--- src/rtl/sync_ram_clr.sv ---
// Single-port synchronous RAM with request handshake, registered read and a
// hardware clear sweep. Optional parity protection: define RAM_PARITY_EN.
module sync_ram_clr #(
  parameter int unsigned         DATA_W   = 4,
  parameter int unsigned         ADDR_W   = 5,
  parameter logic [DATA_W-1:0]   INIT_VAL = '0
) (
  input  logic              clk,
  input  logic              rst,
  input  logic              clr,
  input  logic              req,
  input  logic              we,
  input  logic [ADDR_W-1:0] addr,
  input  logic [DATA_W-1:0] din,
  output logic              ready,
  output logic [DATA_W-1:0] q,
  output logic              q_valid
`ifdef RAM_PARITY_EN
  ,
  output logic              par_err
`endif
);

  localparam int unsigned DEPTH = 1 << ADDR_W;

`ifdef RAM_PARITY_EN
  localparam int unsigned MEM_W = DATA_W + 1;
`else
  localparam int unsigned MEM_W = DATA_W;
`endif

  localparam logic [0:0] ST_CLEAR = 1'b0;
  localparam logic [0:0] ST_IDLE  = 1'b1;

  logic [MEM_W-1:0]  mem [DEPTH];

  logic [0:0]        state_q, state_d;
  logic [ADDR_W-1:0] clr_addr_q, clr_addr_d;
  logic [DATA_W-1:0] q_q, q_d;
  logic              q_valid_q, q_valid_d;
  logic              par_err_q, par_err_d;

  logic              mem_we;
  logic [ADDR_W-1:0] mem_waddr;
  logic [MEM_W-1:0]  mem_wdata;
  logic [MEM_W-1:0]  rd_word;
  logic [MEM_W-1:0]  init_word;
  logic [MEM_W-1:0]  din_word;

`ifdef RAM_PARITY_EN
  assign init_word = {^INIT_VAL, INIT_VAL};
  assign din_word  = {^din, din};
`else
  assign init_word = INIT_VAL;
  assign din_word  = din;
`endif

  assign rd_word = mem[addr];

  always_comb begin
    state_d    = state_q;
    clr_addr_d = clr_addr_q;
    q_d        = q_q;
    q_valid_d  = 1'b0;
    par_err_d  = 1'b0;
    mem_we     = 1'b0;
    mem_waddr  = addr;
    mem_wdata  = din_word;

    if (state_q == ST_CLEAR) begin
      // Sweep owns the write port; req and clr are ignored until it finishes.
      mem_we     = 1'b1;
      mem_waddr  = clr_addr_q;
      mem_wdata  = init_word;
      clr_addr_d = clr_addr_q + 1'b1;
      if (clr_addr_q == '1) begin
        state_d = ST_IDLE;
      end
    end else begin
      if (clr) begin
        state_d    = ST_CLEAR;
        clr_addr_d = '0;
      end else if (req && we) begin
        mem_we = 1'b1;
      end else if (req) begin
        q_d       = rd_word[DATA_W-1:0];
        q_valid_d = 1'b1;
`ifdef RAM_PARITY_EN
        par_err_d = rd_word[DATA_W] != (^rd_word[DATA_W-1:0]);
`endif
      end
    end
  end

  always_ff @(posedge clk) begin
    if (rst) begin
      state_q    <= ST_CLEAR;
      clr_addr_q <= '0;
      q_q        <= '0;
      q_valid_q  <= 1'b0;
      par_err_q  <= 1'b0;
    end else begin
      state_q    <= state_d;
      clr_addr_q <= clr_addr_d;
      q_q        <= q_d;
      q_valid_q  <= q_valid_d;
      par_err_q  <= par_err_d;
    end
  end

  // Array has no reset; contents are initialised by the sweep instead.
  always_ff @(posedge clk) begin
    if (mem_we && !rst) begin
      mem[mem_waddr] <= mem_wdata;
    end
  end

  assign ready   = (state_q == ST_IDLE);
  assign q       = q_q;
  assign q_valid = q_valid_q;
`ifdef RAM_PARITY_EN
  assign par_err = par_err_q;
`else
  logic unused_par;
  assign unused_par = par_err_q ^ par_err_d;
`endif

endmodule

--- config.mk ---
export PLATFORM = asap7
export DESIGN_NAME = sync_ram_clr
export DESIGN_NICKNAME = d
export VERILOG_FILES = /design/src/rtl/sync_ram_clr.sv
export SDC_FILE = /design/constraint.sdc
export NUM_CORES = 1
export LEC_CHECK = 0
export BUFFER_PORTS_ARGS = -buffer_cell BUFx2_ASAP7_75t_R
export CORE_MARGIN = 1.5
export CORE_UTILIZATION = 50
export CORNER = WC
export CTS_CLUSTER_SIZE = 24
export DETAILED_ROUTE_END_ITERATION = 16
export HOLD_SLACK_MARGIN = 8.0
export PLACE_DENSITY = 0.68
export SYNTH_ARGS = -nofsm -noshare
export SYNTH_HDL_FRONTEND = slang
export SYNTH_SLANG_ARGS = --single-unit
--- constraint.sdc ---
# times in ps, capacitances in fF
create_clock -name clk -period 470 [get_ports clk]
set_clock_uncertainty 5 [all_clocks]
set_input_delay 23.5 -clock clk [delete_from_list [all_inputs] [get_ports clk]]
set_output_delay 23.5 -clock clk [all_outputs]
set_load 1 [all_outputs]
# Word-level counts from Yosys, hierarchy flattened

Memories as Yosys holds them, arrays and structs flattened. A register that Yosys moved wholly into a read port is not among the register bits.
Cells that the tools add are included.

Register bits after elaboration: 7
RAM bits: 128
Bits of input ports: 14
Output and inout port bits: 6
Word-level logic and storage cells: 28
Memories kept: 1

Add/subtract/negate cells: 1
Eq/ne operators: 2
Muxes and demuxes: 13
Bitwise operators: 3
Reduce and logical (&&, ||, !) cells: 5

Memories:

| name | depth | width | read ports | clocked after Yosys merged registers in | wr ports | RTL line | source |
|---|---|---|---|---|---|---|---|
| mem  | 32    | 4     | 1          | 1                                       | 1        | 35       | `logic [MEM_W-1:0] mem [DEPTH];` |

Operators with widths:

| kind                  | count |
|---|---|
| $mux W5               | 3 |
| $mux W1               | 9 |
| $add A5 B1 Y5 const B | 1 |
| $eq A5 B5 Y1 const B  | 1 |
| $mux W4               | 1 |
| $reduce_and A4 Y1     | 1 |
| $reduce_or A4 Y1      | 1 |
| $not A1 Y1            | 3 |
| $logic_and A1 B1 Y1   | 2 |
| $ne A2 B2 Y1 const B  | 1 |
| $logic_not A1 Y1      | 1 |

# Longest topological paths before layout

Gate-level depths: netlist (run 1).

Depth in word-level cells: 7
Depth in mapped cells: 9
Depth with buffers taken out: 6

# Worst setup path after synthesis (run 1)

OpenSTA, ideal clock, no wires.

Path type: register -> register
From: register state_q (netlist: ready)
To: memory mem[25][0] (netlist bit)
Setup time: 28.9 ps
Arrival: 391.0 ps
Data required time: 436.1 ps
Slack: 45.1 ps
Stages on the path, launching flop included: 8
Path buffers: 4
Period minus slack after synthesis: 424.9 ps
Cells stage by stage: DFFHQNx1 BUFx3 BUFx2 AO21x1 BUFx2 AND3x1 BUFx2 AO21x1

Longest elaborated chain between the ends: 4
Elaborated cells on any way between the ends: 6
Classes of those cells: mux (5); reduce/logical (1)

Ends and longest elaborated chain:

| item                          | RTL line | source |
|---|---|---|
| start, declared               | 37       | `logic [0:0] state_q, state_d;` |
| start signal, assigned        | 103      | `state_q <= state_d;` |
| $mux W1                       | 70       | `if (state_q == ST_CLEAR) begin` |
| $logic_and A1 B1 Y1           | 113      | `if (mem_we && !rst) begin` |
| $mux W1                       | 113      |  |
| $mux W1 (implied by the code) | 114      | `mem[mem_waddr] <= mem_wdata;` |
| end, declared                 | 35       |  |

Parallel ways exist; a longest one is shown, timed or not.

# Worst setup path in the final report (run 1)

From: register state_q (netlist: ready)
To: memory mem[3][2] (netlist bit)

Same word-level chain as after synthesis.

==> results of run 1 <==
==> critical path: cells and delay by family, from the launching register on <==
kind,cells,cell delay (ps)
and+or+nand+nor,3,192
DFF,1,91
buffers and inverters,1,50
AOI/OAI and AO/OA,2,102
==> cell type report <==
class                   count  share of cell area, %
multi-input cells         536                  47.77
well taps                 102                  2.800
clock buffers              27                  5.256
flip-flops and latches    139                  38.15
repair buffers             42                  3.170
clock inverters             5                 0.3980
inverters                  59                  2.456
==> state kept, by name (all words and copies together), names as in the netlist <==
name and count:
q_valid 1, mem 128, q 4, ready 1, clr_addr_q 5
==> metal layers <==
layer | track usage (%) | vias up
M7 | 0 | -
M6 | 0 | 0
M5 | 1.778 | 0
M4 | 2.235 | 23
M3 | 16.16 | 339
M2 | 20.17 | 3696
M1 | - | 2676
==> cells by family after synthesis <==
family / Yosys count / share of synthesized area [%]
flip-flops: 139 / 40.52
AND/OR/NAND/NOR: 330 / 30.16
buffers and inverters: 130 / 8.746
AO/OA/AOI/OAI: 205 / 20.41
XOR/XNOR: 1 / 0.1603
==> path summary, 6_finish.rpt <==
kind | from | end | slack [ps]
worst max-delay path | ready | mem[3][2] | 12
worst min register to register | mem[19][3] | mem[19][3] | 102
worst min-delay path | clr | clr_addr_q[4] | 13
worst max register to register | ready | mem[3][2] | 12
==> placed cells by master, fill, tap and decap left out, drive strengths merged <==
master	netlist	routed
BUF	71	69
OA21	6	6
OA211	46	46
NAND2	101	101
OR5	8	8
NOR2	138	138
AO32	3	3
INV	59	64
AND5	6	6
AND2	20	20
AOI21	3	3
AND4	4	4
AND3	32	32
OAI21	1	1
AO33	12	12
OR2	2	2
AO31	1	1
XNOR2	1	1
DFFHQN	139	139
OR4	5	5
AO21	133	133
OR3	14	14
==> power by group <==
group          internal [mW]  switching (mW)
sequential             0.305          0.0136
clock                  0.197           0.111
combinational         0.0383          0.0325
total                  0.541           0.157
==> stage by stage <==
stage / power (mW) / area [um2] / setup slack [ps] / utilization, % / cells
final: 0.6988 / 106.2 / 11.64 / 54.74 / 910
after global routing: 0.7142 / 106.2 / 1.171 / 54.74 / 910
after CTS: 0.6991 / 106.2 / 18.22 / 54.74 / 910
after detailed placement: 0.3976 / 99.28 / 25.15 / 51.15 / 865
after global placement: 0.3966 / 99.28 / 31.10 / 51.15 / 865
after floorplan: 0.3909 / 100.0 / 45.12 / - / 805
==> repair_timing <==
| item | CTS | global route |
|---|---|---|
| setup endpoints to repair | 0 | 1 |
| resized for setup | 0 | 1 |
| hold endpoints to repair | 10 | 0 |
| hold buffers | 13 | 0 |
==> qor.yml, run 1 <==
clock_tree:
  clkTransAtPathRegs_ps: 22
  clk_latency_ps: 125
  h-tree-depth: 4
  cts_tree: "built"
  cts-root-buf: "BUFx4"
  cts_setup_buffers: 0
  clock_path_buffers: 2
  cts-buffers-inserted: 17
  cts_sinks: 139
routing:
  wl_m3_um: 976
  firstDrtPassIters: 4
  finalWirelength_um: 2013
  top_layer: "M5"
  vias: 6734
  drcViolationCount: 0
  wl_m4_um: 150
  wl_m2_um: 856
  vias_per_cell: 7.400
  drt_iter0_drc: 233
  wl_per_cell_um: 2.212
  ant_nets: 0
synthesis:
  synth_fp_nets: 819
  yosysTopAreaCell: "DFFHQNx1"
  synth_most_common_cell: "DFFHQNx1"
  ys.warnings.count: 1
  syn-instance-count: 805
  yosysSeqAreaShare_pct: 40.52
  syn_avg_cell_area_um2: 0.1242
  synth_top_flop_cell: "DFFHQNx1"
  synth_top_area_share_pct: 40.52
  synth_common_cells: "139 x DFFHQNx1, 138 x NOR2x1, 133 x AO21x1"
  synth_area_um2: 100.0
  ys_seq_elements: 139
  synthArstFlopShare_pct: 0
  synth_area_leaders: "DFFHQNx1 41%, NOR2x1 12%, AO21x1 12%"
  synthDistinctLibCells: 29
die:
  fp.dieW_um: 17.14
  die_area_um2: 293.9
  chipHeight_um: 17.14
  core_um2: 194.1
  start_util_pct: 51.54
  pin_count: 20
  row_count: 51
layout:
  layout-drive-gt1-share_pct: 20.92
  fillers: 970
  antenna_cells: 0
  area_growth_pct: 6.224
  final_net_count: 809
  multi_input_area_um2: 50.75
  seq_area_um2: 40.53
timing:
  layout_min_cycle_time_ps: 458.4
  maxSlewViolCount: 0
  finalSetupTns_ps: 0
  relSlewSlack_pct: 34.29
  timing.hold.ws_ps: 12.82
  worstMarginPinSlew_ps: 210.3
  fmax_ghz: 2.182
  rsz0062_at_grt: "false"
  setup_violations: 0
  final-hold-violation-count: 0
  final.period_utilization_pct: 97.52
worst_hold_path:
  whs_path_depth: 6
  hp-class: "input port to register"
power_and_ir_drop:
  p_leak_nw: 1270
  irDropWorstVdd_mv: 2.314
  power_density_nw_per_um2: 6577
job:
  drv_cap: 0
status:
  status: "finished, final reports clean"
global_routing:
  grt-ovfl-total: 0
  grt_start_max_net_pins: 37
  grt_pass1_vias: 6181
  grt_use_total_pct: 8.301
  grt_pass1_wl_um: 3165
worst_setup_path:
  cp_slowest_cell: "DFFHQNx1"
  required_ps: 579
  start_kind: "register"
  worstPathArrival_ps: 567
  cp-end-kind: "register"
  worstSetupPathType: "register to register"
  rr_worst_depth: 6
  slowest_delay_ps: 91
  critPathMaxFanout: 22
  path_cells: "BUFx6f, AO31x2, AND4x1, AND3x1, NOR2x1, AO21x1"
placement:
  place.gp.congestion: 0.5693
  port_buffers: 19
  hpwlAfterDp_um: 1340
No activity file was read; power rests on OpenSTA's default activity.
==> run 2, diff against run 1 <==
- BUFFER_PORTS_ARGS: -buffer_cell BUFx2_ASAP7_75t_R -> -buffer_cell BUFx4_ASAP7_75t_R
==> run 2 against run 1 <==
Flip-flop and latch count unchanged. First-iteration DRC count decreased by 26%. Maximum frequency decreased by 0.34%. Routed wire length increased by 0.55%. Die area unchanged. Final cell count increased by 0.66%. Utilization increased by 0.57 points. Critical path depth unchanged. Sequential power about the same. Clock power decreased by 6%. Via count increased by 1.5%. Worst setup slack got worse by 1.6 ps. Critical path type unchanged. Critical endpoint is now mem[1][0]. Largest cell class unchanged. Largest power group unchanged. Highest routed layer unchanged.
==> qor.yml, run 2 (synthesis gave the netlist of run 1 again) <==
worst_setup_path:
  worstPathArrival_ps: 570  # +2 ps
  worstSetupPathType: "register to register"
  cp_slowest_cell: "AND3x1"
  critPathMaxFanout: 22  # unchanged
  cp-end-kind: "register"
  critPathBufInv: 1  # unchanged
  cp_top_family: "simple AND/OR/NAND/NOR gates"
  path_cells: "BUFx6f, AO31x2, AND4x1, AND3x1, NOR2x1, AO21x1"
  required_ps: 580  # about the same
  slowest_delay_ps: 93  # about the same
  start_kind: "register"
placement:
  dp_cells: 874  # +1.0%
  hpwlAfterDp_um: 1378  # +2.8%
  port_buffers: 19  # unchanged
  preCtsSetupSlack_ps: 22.14  # -3.011 ps
  place.gp.congestion: 0.5623  # -1.2%
die:
  pin_count: 20  # unchanged
  die_area_um2: 293.9  # unchanged
  core_um2: 194.1  # unchanged
  start_util_pct: 51.54  # unchanged
  row_count: 51  # unchanged
  chipHeight_um: 17.14  # unchanged
  fp.dieW_um: 17.14  # unchanged
global_routing:
  grt_use_total_pct: 8.419  # +0.12 points
  grt_pass1_vias: 6145  # -0.58%
  grt_pass1_wl_um: 3198  # +1.0%
  grt_start_max_net_pins: 33  # -11%
  grt-ovfl-total: 0  # unchanged
routing:
  vias_per_cell: 7.463  # +0.85%
  firstDrtPassIters: 4  # unchanged
  finalWirelength_um: 2024  # +0.55%
  ant_nets: 0  # unchanged
  wl_per_cell_um: 2.210  # -0.11%
  drt_iter0_drc: 172  # -26%
  drcViolationCount: 0  # unchanged
  vias: 6836  # +1.5%
timing:
  maxSlewViolCount: 0  # unchanged
  final.setup.worst_slack_ps: 10.09  # -1.552 ps
  final-hold-violation-count: 0  # unchanged
  finalSetupTns_ps: 0  # unchanged
  worstMarginPinSlew_ps: 210.7  # +0.4099 ps
  layout_min_cycle_time_ps: 459.9  # +1.552 ps
  rsz0062_at_grt: "false"
  timing.hold.ws_ps: 16.34  # +3.524 ps
  fmax_ghz: 2.174  # -0.34%
  relSlewSlack_pct: 34.17  # -0.13 points
  setup_violations: 0  # unchanged
  final.period_utilization_pct: 97.85  # +0.33 points
layout:
  largest_reg_flops: 128  # unchanged
  finalNonFillerCells: 916  # +0.66%
  final_common_cell: "DFFHQNx1"
  layout-drive-gt1-share_pct: 21.87  # +0.95 points
  layout_common_cells: "139 x DFFHQNx1, 138 x NOR2x1, 133 x AO21x1"
  top_register: "mem"
  final_net_count: 816  # +0.87%
  utilization_pct: 55.32  # +0.57 points
  antenna_cells: 0  # unchanged
  fillers: 932  # -3.9%
  area_growth_pct: 7.333
power_and_ir_drop:
  p_leak_nw: 1307  # +2.9%
  power_density_nw_per_um2: 6348  # -3.5%
  irDropWorstVdd_mv: 2.088  # -9.8%
clock_tree:
  clkTransAtPathRegs_ps: 23  # about the same
  cts_sinks: 139  # unchanged
  clk_latency_ps: 125  # about the same
  clock_path_buffers: 2  # unchanged
  cts-buffers-inserted: 17  # unchanged
  cts-root-buf: "BUFx4"
  h-tree-depth: 4  # unchanged
  cts_tree: "built"
job:
  drv_cap: 0  # unchanged
status:
  status: "finished, final reports clean"
worst_hold_path:
  hp-class: "input port to register"
==> run 2: metal layers <==
metal	up-vias	routed length (um)	track usage, %
M1	2689	-	-
M2	3715	837	20.64
M3	401	955	16.12
M4	31	198	2.222
M5	0	33	2.021
M6	0	0	0
M7	-	0	0
==> run 2: final cells by class <==
| type | count | area [um2] | area share [%] |
|---|---|---|---|
| inverters | 59 | 2.610 | 2.431 |
| well taps | 102 | 2.974 | 2.771 |
| repair buffers | 49 | 4.680 | 4.360 |
| clock buffers | 21 | 4.651 | 4.332 |
| clock inverters | 10 | 1.108 | 1.032 |
| flip-flops and latches | 139 | 40.53 | 37.76 |
| multi-input cells | 536 | 50.80 | 47.32 |
==> run 2: per-stage QoR <==
step / area, um2 / power, mW
2_1_floorplan: 100.0 / 0.3909
3_3_place_gp: 100.7 / 0.3989
3_5_place_dp: 100.7 / 0.3996
4_1_cts: 107.3 / 0.6834
5_1_grt: 107.4 / 0.6971
6_report: 107.4 / 0.6814
==> run 2: tightest hold or removal path: cells and delay by family <==
family / cells / cell delay, ps
buf+inv: 4 / 116
simple gates: 1 / 25
==> run 2: what timing repair did <==
item / in CTS / in global routing
endpoints found under the hold margin: 29 / 0
hold buffers: 11 / 0
setup endpoints to repair: 0 / 11
resized for setup: 0 / 4
setup buffers: 0 / 0
==> run 2: power by group <==
| part | internal [mW] | switching (mW) | leakage, nW |
|---|---|---|---|
| sequential | 0.305 | 0.0136 | 444 |
| clock | 0.173 | 0.116 | 112 |
| combinational | 0.0398 | 0.0329 | 751 |
==> run 2: path summary, 6_finish.rpt <==
check,from,end,cells after the start,slack [ps]
max reg2reg,ready,mem[1][0],6,10
max,ready,mem[1][0],6,10
min reg2reg,mem[9][3],mem[9][3],2,102
min,rst,clr_addr_q[1],5,16
==> run 3, diff against run 2 <==
- clock period: 470 -> 490 ps (I/O delays scaled with it)
==> run 3 against run 2 <==
Utilization is 0.54 points lower. Register-to-register slack better by 16 ps. Via count is 0.75% higher. Non-clock buffer count is 9 lower. Clock power is 3% lower. Maximum frequency is 0.93% lower. Count of clock-buffer cells in the layout is 4 higher. First-iteration DRC count is 13% lower. Final area is 0.98% lower. Power is 3.7% lower. Highest routed layer unchanged.
==> qor.yml, run 3 (synthesis gave the netlist of run 1 again) <==
routing:
  vias: 6887  # +0.75%
  wl_per_cell_um: 2.205  # -0.21%
  drt_iter0_drc: 150  # -13%
  drcViolationCount: 0  # unchanged
  firstDrtPassIters: 4  # unchanged
  finalWirelength_um: 2000  # -1.2%
  vias_per_cell: 7.593  # +1.7%
  ant_nets: 0  # unchanged
clock_tree:
  clock_path_buffers: 2  # unchanged
  h-tree-depth: 4  # unchanged
  cts-root-buf: "BUFx4"
  clk_latency_ps: 126  # about the same
  cts_tree: "built"
  cts-buffers-inserted: 17  # unchanged
  clkTransAtPathRegs_ps: 23  # about the same
  cts_sinks: 139  # unchanged
  cts_setup_buffers: 0  # unchanged
timing:
  layout_min_cycle_time_ps: 464.2  # +4.310 ps
  relSlewSlack_pct: 32.37  # -1.8 points
  fmax_ghz: 2.154  # -0.93%
  rsz0062_at_grt: "false"
  finalSetupTns_ps: 0  # unchanged
  final.period_utilization_pct: 94.74  # -3.1 points
  worstMarginPinSlew_ps: 216.4  # +5.731 ps
  final-hold-violation-count: 0  # unchanged
  setup_violations: 0  # unchanged
  maxSlewViolCount: 0  # unchanged
worst_setup_path:
  r2r_slack_ps: 26  # +16 ps
  start_kind: "register"
  cp_top_family: "simple AND/OR/NAND/NOR gates"
  rr_worst_depth: 6  # unchanged
  cp-end-kind: "register"
  worstPathArrival_ps: 575  # +5 ps
  required_ps: 601  # +21 ps
  worstSetupPathType: "register to register"
  r2r_end: "mem[3][0]"
  critPathBufInv: 1  # unchanged
  r2r_start: "ready"
  path_cells: "INVx2, AND3x1, AO21x1, AND3x1, NOR2x1, AO21x1"
  slowest_delay_ps: 102  # +9 ps
  critPathMaxFanout: 17  # -23%
  cp_slowest_cell: "AND3x1"
layout:
  final_net_count: 807  # -1.1%
  layout-drive-gt1-share_pct: 20.50  # -1.4 points
  antenna_cells: 0  # unchanged
  largest_reg_flops: 128  # unchanged
  area_growth_pct: 6.283
  layout_common_cells: "139 x DFFHQNx1, 138 x NOR2x1, 133 x AO21x1"
  final_common_cell: "DFFHQNx1"
  utilization_pct: 54.77  # -0.54 points
  top_register: "mem"
global_routing:
  grt_start_max_net_pins: 46  # +39%
  grt-ovfl-total: 0  # unchanged
  grt_pass1_vias: 6221  # +1.2%
  grt_pass1_wl_um: 3167  # -0.97%
  grt_use_total_pct: 8.283  # -0.14 points
die:
  chipHeight_um: 17.14  # unchanged
  pin_count: 20  # unchanged
  die_area_um2: 293.9  # unchanged
  row_count: 51  # unchanged
  fp.dieW_um: 17.14  # unchanged
  core_um2: 194.1  # unchanged
  start_util_pct: 51.54  # unchanged
power_and_ir_drop:
  power_density_nw_per_um2: 6174  # -2.7%
  irDropWorstVdd_mv: 2.612  # +25%
  p_leak_nw: 1281  # -2.0%
placement:
  hpwlAfterDp_um: 1342  # -2.6%
  place.gp.congestion: 0.5627  # about the same
  port_buffers: 19  # unchanged
status:
  status: "finished, final reports clean"
worst_hold_path:
  hold_path_end: "mem[21][0]"
  hp-start: "din[0]"
  hp-class: "input port to register"
  whs_path_depth: 4  # -1
job:
  drv_cap: 0  # unchanged
-- run 3: cell count changes in the layout (fill, tap and decap cells not counted), sizes merged --
cell     change
INV          -3
CKINVDC      -1
BUF          -5
-- run 3: final cells by class --
cell class                      count  area (um2)
Clock buffer                       25       5.118
Clock inverter                      6      0.5103
Fill cell                         980       87.77
Inverter                           59       2.610
Multi-Input combinational cell    536       50.74
Sequential cell                   139       40.53
Tap cell                          102       2.974
Timing Repair Buffer               40       3.820
-- run 3: worst max path at each step --
| stage | start | slack, ps | end | cells after the start |
|---|---|---|---|---|
| after global routing | ready | 6 | mem[3][2] | 6 |
| after detailed placement | ready | 39 | mem[3][0] | 6 |
| after floorplan | ready | 65 | mem[25][0] | 7 |
| final | ready | 26 | mem[3][0] | 6 |
| after CTS | ready | 31 | mem[3][0] | 6 |
| after global placement | ready | 41 | mem[0][3] | 6 |
-- run 3: through the flow --
step	hold slack, ps	power, mW	std cells	cell area, um2	setup slack (ps)
after detailed placement	60.63	0.3828	866	99.95	39.49
after floorplan	38.13	0.3750	805	100.0	65.12
final	16.94	0.6563	907	106.3	25.77
after global routing	12.19	0.6712	907	106.3	6.223
after global placement	58.89	0.3822	866	99.95	41.45
after CTS	13.94	0.6570	907	106.3	31.18
-- run 3: what timing repair did --
action                     CTS  global route
hold buffers                10             0
hold endpoints to repair    17             0
setup endpoints to repair    0             0
resized for setup            0             0
-- run 3: per-layer routing --
layer / part of all wire (%) / GRT usage [%] / wire [um] / vias up
M7: 0 / 0 / 0 / -
M6: 0 / 0 / 0 / 0
M5: 1.3 / 1.657 / 26 / 0
M4: 9.4 / 2.118 / 187 / 34
M3: 48 / 16.03 / 964 / 414
M2: 41 / 20.45 / 821 / 3768
M1: - / - / - / 2671
-- run 3: worst min-delay path, delay by kind of cell --
kind / cells / cell delay [ps]
simple gates: 1 / 43
buf+inv: 2 / 59
compound gates: 1 / 38
-- run 3: report_power, final --
| group | internal, mW | total [mW] | switching, mW |
|---|---|---|---|
| combinational | 0.0375 | 0.0697 | 0.0315 |
| sequential | 0.292 | 0.306 | 0.0132 |
| clock | 0.174 | 0.280 | 0.106 |
| total | 0.504 | 0.656 | 0.151 |
